--- config.mk ---
export PLATFORM = asap7
export DESIGN_NAME = fetch_unit
export DESIGN_NICKNAME = d
export VERILOG_FILES = /design/src/rtl/fetch_unit.sv
export SDC_FILE = /design/constraint.sdc
export NUM_CORES = 1
export LEC_CHECK = 0
export ABC_CLOCK_PERIOD_IN_PS = 335
export BUFFER_PORTS_ARGS = -buffer_cell BUFx4_ASAP7_75t_R
export CAP_MARGIN = 20
export CORE_ASPECT_RATIO = 0.8
export CORE_MARGIN = 1.5
export CORE_UTILIZATION = 38
export CORNER = BC
export CTS_BUF_LIST = BUFx8_ASAP7_75t_R
export CTS_CLUSTER_SIZE = 28
export DETAILED_ROUTE_END_ITERATION = 10
export PLACE_DENSITY = 0.66
export SYNTH_ARGS = -nofsm -noshare
export SYNTH_HDL_FRONTEND = slang
export SYNTH_SLANG_ARGS = --single-unit
--- constraint.sdc ---
# times in ps, capacitances in fF
create_clock -name clk -period 335 [get_ports clk]
set_clock_uncertainty 20 [all_clocks]
set_input_delay 33.5 -clock clk [delete_from_list [all_inputs] [get_ports clk]]
set_output_delay 33.5 -clock clk [all_outputs]
set_load 1 [all_outputs]
--- src/rtl/fetch_unit.sv ---
// Instruction-fetch front end: owns the PC, issues in-order imem requests, and
// buffers up to two {pc, instr} pairs for IF/ID, dropping stale responses after a redirect.
module fetch_unit #(
    parameter logic [31:0] RESET_PC = 32'h0000_0000
) (
    input  logic        clk,
    input  logic        reset,
    input  logic        stall,
    input  logic        redirect,
    input  logic [31:0] redirect_pc,
    output logic        imem_req,
    output logic [31:0] imem_addr,
    input  logic        imem_gnt,
    input  logic        imem_rvalid,
    input  logic [31:0] imem_rdata,
    output logic [31:0] pc_o,
    output logic [31:0] pc4_o,
    output logic [31:0] instr_o,
    output logic        instr_valid
);

    localparam logic [31:0] NOP = 32'h0000_0013;

    logic [31:0] fetch_pc_reg, fetch_pc_next;
    logic [1:0]  outst_reg, outst_next;
    logic [1:0]  drop_reg, drop_next;
    logic [1:0]  count_reg, count_next;
    logic        fifo_rd_reg, fifo_rd_next;
    logic        fifo_wr_reg, fifo_wr_next;
    logic        ipc_rd_reg, ipc_rd_next;
    logic        ipc_wr_reg, ipc_wr_next;

    logic [31:0] fifo_pc    [2];
    logic [31:0] fifo_instr [2];
    logic [31:0] ipc_q      [2];

    logic        pop;
    logic        push;
    logic        accept;
    logic [2:0]  credit;
    logic [1:0]  ipc_we;
    logic [1:0]  fifo_we;

    // Credit counts dropped responses too, so the FIFO always has room for every return.
    always_comb begin
        pop      = ~stall & (count_reg != 2'd0) & ~redirect;
        credit   = {1'b0, outst_reg} + {1'b0, count_reg} - {2'b00, pop};
        imem_req = ~redirect & (credit < 3'd2);
        accept   = imem_req & imem_gnt;
        push     = imem_rvalid & ~redirect & (drop_reg == 2'd0);
    end

    generate
        for (genvar gi = 0; gi < 2; gi++) begin : g_we
            assign ipc_we[gi]  = accept & (ipc_wr_reg == 1'(gi));
            assign fifo_we[gi] = push & (fifo_wr_reg == 1'(gi));
        end
    endgenerate

    always_comb begin
        fetch_pc_next = fetch_pc_reg;
        outst_next    = outst_reg;
        drop_next     = drop_reg;
        count_next    = count_reg;
        fifo_rd_next  = fifo_rd_reg;
        fifo_wr_next  = fifo_wr_reg;
        ipc_rd_next   = ipc_rd_reg;
        ipc_wr_next   = ipc_wr_reg;
        if (redirect) begin
            fetch_pc_next = redirect_pc & 32'hFFFF_FFFC;
            outst_next    = outst_reg - {1'b0, imem_rvalid};
            drop_next     = outst_reg - {1'b0, imem_rvalid};
            count_next    = 2'd0;
            fifo_rd_next  = 1'b0;
            fifo_wr_next  = 1'b0;
            ipc_rd_next   = 1'b0;
            ipc_wr_next   = 1'b0;
        end else begin
            if (accept) begin
                fetch_pc_next = fetch_pc_reg + 32'd4;
                ipc_wr_next   = ~ipc_wr_reg;
            end
            outst_next = outst_reg + {1'b0, accept} - {1'b0, imem_rvalid};
            if (imem_rvalid) begin
                if (drop_reg != 2'd0) begin
                    drop_next = drop_reg - 2'd1;
                end else begin
                    ipc_rd_next  = ~ipc_rd_reg;
                    fifo_wr_next = ~fifo_wr_reg;
                end
            end
            if (pop) begin
                fifo_rd_next = ~fifo_rd_reg;
            end
            count_next = count_reg + {1'b0, push} - {1'b0, pop};
        end
    end

    always_ff @(posedge clk or posedge reset) begin
        if (reset) begin
            fetch_pc_reg <= RESET_PC;
            outst_reg    <= 2'd0;
            drop_reg     <= 2'd0;
            count_reg    <= 2'd0;
            fifo_rd_reg  <= 1'b0;
            fifo_wr_reg  <= 1'b0;
            ipc_rd_reg   <= 1'b0;
            ipc_wr_reg   <= 1'b0;
        end else begin
            fetch_pc_reg <= fetch_pc_next;
            outst_reg    <= outst_next;
            drop_reg     <= drop_next;
            count_reg    <= count_next;
            fifo_rd_reg  <= fifo_rd_next;
            fifo_wr_reg  <= fifo_wr_next;
            ipc_rd_reg   <= ipc_rd_next;
            ipc_wr_reg   <= ipc_wr_next;
        end
    end

    // Storage needs no reset: every read is qualified by count or the in-flight order.
    always_ff @(posedge clk) begin
        for (int i = 0; i < 2; i++) begin
            if (ipc_we[i]) begin
                ipc_q[i] <= fetch_pc_reg;
            end
            if (fifo_we[i]) begin
                fifo_pc[i]    <= ipc_q[ipc_rd_reg];
                fifo_instr[i] <= imem_rdata;
            end
        end
    end

    always_comb begin
        imem_addr   = fetch_pc_reg;
        instr_valid = (count_reg != 2'd0);
        pc_o        = instr_valid ? fifo_pc[fifo_rd_reg] : 32'd0;
        instr_o     = instr_valid ? fifo_instr[fifo_rd_reg] : NOP;
        pc4_o       = pc_o + 32'd4;
    end

endmodule

==> key figures, run 1 <==
Setup path
  – Critical path launch point type: flop
  – Most frequent CP cell: AND4x2
  – R2R Setup Slk: between 20 and 25 ps
  – CP Data Arrival Time: roughly 300 ps
  – CP max stage delay: approximately 42 ps
  – Worst Path Required: roughly 280 ps
  – Worst Path Class, Setup: reg2out
  – Critical-path cell list: BUFx6f -> NAND2x2 -> OA211x2 -> AND4x2 -> AND4x2 -> AND4x2 -> XOR2x1 -> BUFx4f
  – CP max-delay cell: DFFASRHQNx1
  – Critical Path End Type: primary output
  – Worst-path fanout max: 7

Clock network
  – Clk buf depth: 3
  – H-tree Lvls: 1
  – Cts bufs inserted: 27
  – CTS root buf: BUFx8
  – CTS sink count: around 220
  – Worst-path clk slew: between 10 and 15 ps
  – CTS tree: done
  – Clock Latency Late Sink: roughly 63 ps

Placement
  – Post-DP HPWL: 2590 microns
  – GPL Wtd Cong: between 0.5 and 0.6
  – Dpl cells: between 1.5k and 2k
  – I/O Buffers: between 150 and 200
  – Pre-CTS WS: 21.9 ps

Floorplan
  – Die Wd: 26.2 microns
  – Starting density of the core: 38.5%
  – Die area: 567 sq um
  – Num ports: 200
  – Die height: 21.6 microns
  – Num rows: 68
  – CORE AREA: 426 sq um

Finish
  – Antenna cells: 0
  – Cell Count, Final, Fillers Out: 1873
  – Largest reg by FF count: fifo_instr
  – Top flop regs: fifo_instr (64), fifo_pc (60), ipc_q (60)
  – # fillers: about 2.1k
  – NumNets Final: around 1.8k
  – Max reg flops: 64
  – Area growth syn-to-layout: 28.2%
  – Layout cell share with drive strength beyond 1: 44.0%

Logic synthesis
  – Synthesized area per cell: roughly 0.13 sq um
  – Register area share after synthesis: between 40% and 50%
  – Syn Inst Count: 1299
  – Synth Flop Type: DFFHQNx1
  – FFs w/ async S/R, synth: 17.9%
  – Unique cell type count in the Yosys netlist: 38
  – Yosys reg bits: approximately 220
  – Synth Warn #: 1
  – Cell Area, Synth: ~160 sq um

Routing
  – Starting DRT DRC Count: about 300
  – Total Wirelength: ~3900 microns
  – DRC violations left: 0
  – Via density: 6.83
  – DR WL/cell: ~2.1 microns
  – DRT Pass-1 Iters: 6
  – DRT antenna net count: 0
  – Via count: 12.8k

Timing
  – Final setup fails: 23
  – Final Slew Violations: 0
  – Final hold violation count: 0
  – Crit share post-route: 106%
  – Peak Freq: between 2000 and 3000 MHz
  – Setup ws final: -20.9 ps
  – Slew @ Worst Pin: approximately 140 ps
  – Slew HR: about 55%
  – Unrepaired setup endpoints after global routing: true
  – Final Critical Period: 356 ps

Global routing
  – Vias in the first global route: approximately 12k
  – Total global routing overflow: 0
  – First-pass GRT wire length: 6040 microns
  – Gr usage total: just over 8%
  – Largest net degree at the start of global routing: 60

Power and ir drop
  – Max VDD drop: ~6 mV
  – Power per cell area: ~24000 mW/mm^2
  – P_leak: between 100 and 150 nW

Outcome
  – Status: finished with violations
  – Failing checks: setup timing

Job
  – Maximum capacitance violations: 0

Worst hold path
  – Tightest Hold Check Type: in2reg
## layer usage
layer  GRT usage (%)  vias up  wire (microns)
M1                 -     5042               -
M2              20.6     6908            1710
M3              14.6      690            1680
M4              2.25      152             364
M5              2.07        2             174
M6                 0        0               0
M7                 0        -               0
## worst paths after layout
kind,startpoint,to,cells after the start
max in group asynchronous,reset,imem_addr[27]$_DFFE_PP0P_,5
worst max register to register,imem_addr[2]$_DFFE_PP0P_,imem_addr[31]$_DFFE_PP0P_,7
worst max-delay path,count_reg[0]$_DFF_PP0_,pc4_o[27],8
worst min-delay path,imem_rdata[9],fifo_instr[0][9]$_DFFE_PP_,6
worst min register to register,ipc_q[0][9]$_DFFE_PP_,ipc_q[0][9]$_DFFE_PP_,2
min in group asynchronous,reset,imem_addr[18]$_DFFE_PP0P_,5
## where the power goes
part,switching (W),internal [W]
clock,0.000373,0.000443
sequential,0.000354,0.00181
combinational,0.000897,0.00127
total,0.00162,0.00353
## cell families after synthesis
logic type / Yosys count / synth area share, %
xor gates and xnor gates: 38 / 3.76
other: 2 / 0.0533
DFF: 224 / 41.9
buffers and inverters: 257 / 9.54
and+or+nand+nor: 413 / 22.6
AOI/OAI and AO/OA: 365 / 22.2
## cells in the mapped netlist (all sizes together), types with 2 or more instances
library cell | instances | area [sq um]
DFFHQN | 184 | 53.7
AO21 | 171 | 15.0
NOR2 | 139 | 12.2
NAND2 | 136 | 12.0
INV | 132 | 5.77
BUF | 125 | 9.90
OA21 | 100 | 10.2
OA211 | 64 | 7.46
OR3 | 46 | 4.02
DFFASRHQN | 40 | 15.2
AND2 | 25 | 2.19
AND3 | 22 | 1.94
XNOR2 | 19 | 3.05
XOR2 | 19 | 3.12
AND4 | 15 | 1.59
AO32 | 13 | 1.52
OR2 | 13 | 1.14
OR4 | 8 | 0.816
AOI21 | 6 | 0.700
OAI21 | 5 | 0.583
OR5 | 4 | 0.467
NAND3 | 3 | 0.481
AO221 | 2 | 0.292
NOR3 | 2 | 0.321
## through the flow
stage | setup TNS [ps] | hold slack, ps | total power [W] | util [%] | instance area (sq um)
3_3_place_gp | 0 | 25.4 | 0.00412 | 42.9 | 183
5_1_grt | -577 | 0.000597 | 0.00533 | 49.4 | 211
2_1_floorplan | 0 | 17.1 | 0.00378 | - | 166
4_1_cts | -256 | 0.0896 | 0.00514 | 49.1 | 209
3_5_place_dp | 0 | 25.4 | 0.00414 | 42.9 | 183
6_report | -247 | 2.48 | 0.00515 | 49.4 | 211
## worst max-delay path, delay by kind of cell, from the launching register on
family | cells | cell delay (ps)
flip-flops | 1 | 42
buffers and inverters | 2 | 32
XOR/XNOR | 1 | 17
AO/OA/AOI/OAI | 1 | 26
AND/OR/NAND/NOR | 4 | 118
## repair_timing
action	4_1_cts	5_1_grt
hold buffers	214	0
resized for setup	42	10
pin swaps	30	22
cloned	6	0
endpoints found under the hold margin	140	0
endpoints found under the setup margin	27	48
setup buffers	25	8
## cells in the final DEF (no fill, tap or decap), types with 6 or more instances in the layout
master / n
NAND2x1: 131
AND4x2: 6
TIELOx1: 6
DFFASRHQNx1: 40
AND4x1: 9
AO21x1: 171
BUFx2: 215
OA211x2: 64
AO32x1: 13
BUFx4: 182
AOI21x1: 6
NAND2x2: 7
XNOR2x2: 19
BUFx3: 39
BUFx6f: 22
TIEHIx1: 40
OR4x1: 8
DFFHQNx1: 184
NOR2x1: 139
OR2x2: 13
AND3x1: 15
INVx1: 141
AND2x2: 22
XOR2x2: 14
BUFx4f: 7
BUFx8: 32
OR3x1: 46
OA21x2: 100
## final cells by class
type                            instances  area [sq um]  share of cell area [%]
Clock buffer                           32          5.60                    2.66
Inverter                              132          5.79                    2.75
Sequential cell                       224          68.8                    32.7
Tap cell                              136          3.97                    1.88
Clock inverter                         16         0.846                   0.402
Multi-Input combinational cell        819          81.0                    38.5
Tie cell                               46          2.01                   0.956
Timing Repair Buffer                  468          42.5                    20.2
Power figures use the tool's default switching activity.
==> run 2, diff against run 1 <==
--- a/config.mk
+++ b/config.mk
@@ -5,6 +5,7 @@
 export SDC_FILE = /design/constraint.sdc
 export NUM_CORES = 1
 export LEC_CHECK = 0
+export ABC_AREA = 1
 export ABC_CLOCK_PERIOD_IN_PS = 335
 export BUFFER_PORTS_ARGS = -buffer_cell BUFx4_ASAP7_75t_R
 export CAP_MARGIN = 20
@@ -13,9 +14,9 @@
 export CORE_UTILIZATION = 38
 export CORNER = BC
 export CTS_BUF_LIST = BUFx8_ASAP7_75t_R
-export CTS_CLUSTER_SIZE = 28
+export CTS_CLUSTER_SIZE = 10
 export DETAILED_ROUTE_END_ITERATION = 10
-export PLACE_DENSITY = 0.66
+export PLACE_DENSITY = 0.65
 export SYNTH_ARGS = -nofsm -noshare
 export SYNTH_HDL_FRONTEND = slang
 export SYNTH_SLANG_ARGS = --single-unit
==> run 2 against run 1 <==
The flow still finishes with violations (setup timing). Global-route usage hardly changed. Count of clock-buffer cells in the layout is 5 lower. Area after synthesis is 11% higher.
==> key figures, run 2 <==
Global routing
  – First-pass GRT wire length: 6610 microns (+9.5%)
  – Total global routing overflow: 0 (unchanged)
  – Vias in the first global route: 12.9k (+11%)
  – Gr usage total: 8.08% (-0.0087 points)
  – Largest net degree at the start of global routing: 61 (+1.7%)

Routing
  – DRT antenna net count: 0 (unchanged)
  – DR WL/cell: 1.96 microns (-6.4%)
  – Wire length on M4: 349 microns (-4.1%)
  – Via count: 13.9k (+8.3%)
  – M2 Routed Length: 1870 microns (+9.3%)
  – WL M3: 1860 microns (+11%)
  – Total Wirelength: 4230 microns (+7.8%)
  – Starting DRT DRC Count: 216 (-29%)
  – DRC violations left: 0 (unchanged)
  – DRT Pass-1 Iters: 3 (-3)
  – Via density: 6.42 (-6.0%)

Outcome
  – Status: finished with violations
  – Failing checks: setup timing

Logic synthesis
  – Syn Inst Count: 1492 (+15%)
  – Synth Warn #: 1 (unchanged)
  – Most common cell in the netlist: NOR2x1
  – Commonest cells post-synth: 271 x NOR2x1, 202 x AO21x1, 188 x NAND2x1
  – Top cells by area, synth: DFFHQNx1 29%, NOR2x1 13%, AO21x1 9.7%, NAND2x1 9.0%, DFFASRHQNx1 8.3%
  – Cell Area, Synth: 182 sq um (+11%)
  – Synthesized area per cell: 0.122 sq um (-3.3%)
  – Register area share after synthesis: 37.7% (-4.2 points)
  – Synth top area share: 29.4% (-3.2 points)
  – FFs w/ async S/R, synth: 17.9% (unchanged)
  – Unique cell type count in the Yosys netlist: 35 (-7.9%)
  – Yosys reg bits: 224 (unchanged)
  – Area leader, netlist: DFFHQNx1
  – Synth Flop Type: DFFHQNx1

Timing
  – Peak Freq: 2820 MHz (+0.33%)
  – Slew HR: 54.0% (-1.5 points)
  – Setup ws final: -19.7 ps (+1.18 ps)
  – Slew @ Worst Pin: 147 ps (+4.92 ps)
  – Crit share post-route: 106% (-0.35 points)
  – Final Critical Period: 355 ps (-1.18 ps)
  – Unrepaired setup endpoints after global routing: true
  – Final Slew Violations: 0 (unchanged)
  – Final hold violation count: 0 (unchanged)
  – Final setup fails: 25 (+8.7%)

Finish
  – Largest reg by FF count: fifo_instr
  – Max reg flops: 64 (unchanged)
  – Most common cell after layout, fill and taps aside: NOR2x1
  – Layout cell share with drive strength beyond 1: 37.4% (-6.6 points)
  – NumNets Final: 2068 (+16%)
  – Area growth syn-to-layout: 29.5%
  – Most frequent cells in the layout: 259 x NOR2x1, 237 x BUFx2, 202 x AO21x1
  – Top flop regs: fifo_instr (64), fifo_pc (60), ipc_q (60)
  – Final design utilization: 49.6% (+0.26 points)
  – Antenna cells: 0 (unchanged)

Floorplan
  – Num ports: 200 (unchanged)
  – Die Wd: 27.5 microns (+4.8%)
  – Die area: 621 sq um (+9.6%)
  – Num rows: 72 (+5.9%)
  – Starting density of the core: 38.3% (-0.18 points)
  – Die height: 22.6 microns (+4.6%)
  – CORE AREA: 476 sq um (+12%)

Power and ir drop
  – P_leak: 148 nW (+11%)
  – Power per cell area: 22500 mW/mm^2 (-8.1%)
  – Overall Power: 0.00531 W (+3.0%)
  – Max VDD drop: 5.69 mV (-5.4%)

Clock network
  – Clock Latency Late Sink: 65 ps (+2 ps)
  – CTS sink count: 224 (unchanged)
  – CTS root buf: BUFx8
  – CTS tree: done
  – H-tree Lvls: 1 (unchanged)
  – Worst-path clk slew: 12 ps (about the same)
  – Cts bufs inserted: 27 (unchanged)
  – Clk buf depth: 3 (unchanged)

Placement
  – I/O Buffers: 191 (unchanged)
  – Post-DP HPWL: 2980 microns (+15%)
  – GPL Wtd Cong: 0.556 (-0.14%)

Setup path
  – Critical path launch point type: flop
  – Critical Path End Type: primary output
  – R2R Setup Slk: 21 ps (about the same)
  – CP Data Arrival Time: 301 ps (about the same)
  – Worst Path Class, Setup: reg2out
  – Worst-path fanout max: 5 (-2)
  – Worst Path Required: 282 ps (about the same)

Worst hold path
  – Tightest Hold Check Type: in2reg

Job
  – Maximum capacitance violations: 0 (unchanged)
-- run 2: cells by family (layout without fill, tap and decap cells) --
family / Yosys count / in the layout / synth area share [%]
flops: 224 / 224 / 37.7
other cells: 2 / 46 / 0.0480
buf+inv: 264 / 741 / 8.48
simple gates: 572 / 573 / 29.3
xor+xnor: 28 / 28 / 2.46
compound gates: 402 / 402 / 22.0
-- run 2: worst max-delay path, stage by stage, from the launching register on --
cell         delay [ps]
DFFASRHQNx1          42
BUFx3                17
BUFx6f               15
BUFx6f               14
NOR2x2                8
OAI21x1              16
NOR2x2               21
NAND3x2              31
NOR3x2               23
XOR2x2               31
BUFx6f               12
-- run 2: area by class of cell --
class	count	area, sq um
Sequential cell	224	68.8
Fill cell	2478	239
Inverter	172	7.73
Tap cell	144	4.20
Tie cell	46	2.01
Clock buffer	27	4.72
Multi-Input combinational cell	1003	100
Clock inverter	18	0.860
Timing Repair Buffer	524	47.7
-- run 2: timing repair --
action | in CTS | in global routing
gates resized for setup | 67 | 16
pin swaps | 62 | 38
cloned | 4 | 0
endpoints found under the hold margin | 120 | 0
endpoints found under the setup margin | 27 | 26
setup buffers | 47 | 16
hold buffers | 237 | 0
-- run 2: path summary, 6_finish.rpt --
path,startpoint,end,depth (start not counted)
max reg2reg,count_reg[0]$_DFF_PP0_,imem_addr[2]$_DFFE_PP0P_,9
min reg2reg,outst_reg[1]$_DFF_PP0_,outst_reg[1]$_DFF_PP0_,1
max,fifo_rd_reg$_DFFE_PP0P_,pc4_o[16],10
min in group asynchronous,reset,imem_addr[12]$_DFFE_PP0P_,4
max in group asynchronous,reset,fifo_rd_reg$_DFFE_PP0P_,5
min,redirect_pc[13],imem_addr[13]$_DFFE_PP0P_,6
-- run 2: power by group --
group / total [W] / internal [W] / leakage, nW / switching [W]
sequential: 0.00221 / 0.00183 / 32.7 / 0.000383
combinational: 0.00236 / 0.00127 / 110 / 0.00109
clock: 0.000739 / 0.000376 / 4.48 / 0.000362
-- run 2: per-stage QoR --
| step | worst slack (ps) | TNS (ps) | instance area (sq um) | instances | hold WS, ps |
|---|---|---|---|---|---|
| floorplan | 67.4 | 0 | 184 | 1536 | 14.8 |
| global placement | 17.7 | 0 | 204 | 1809 | 21.9 |
| detailed placement | 15.1 | 0 | 204 | 1809 | 22.2 |
| CTS | -24.6 | -450 | 234 | 2142 | 0.512 |
| global route | -33.0 | -715 | 236 | 2158 | 1.17 |
| finish | -19.7 | -381 | 236 | 2158 | 3.00 |
-- run 2: per-layer routing --
layer / share of wire [%] / global-route usage (%)
M7: 0 / 0
M4: 8.2 / 1.99
M6: 0 / 0
M2: 44 / 20.5
M5: 3.7 / 1.75
M3: 44 / 15.2
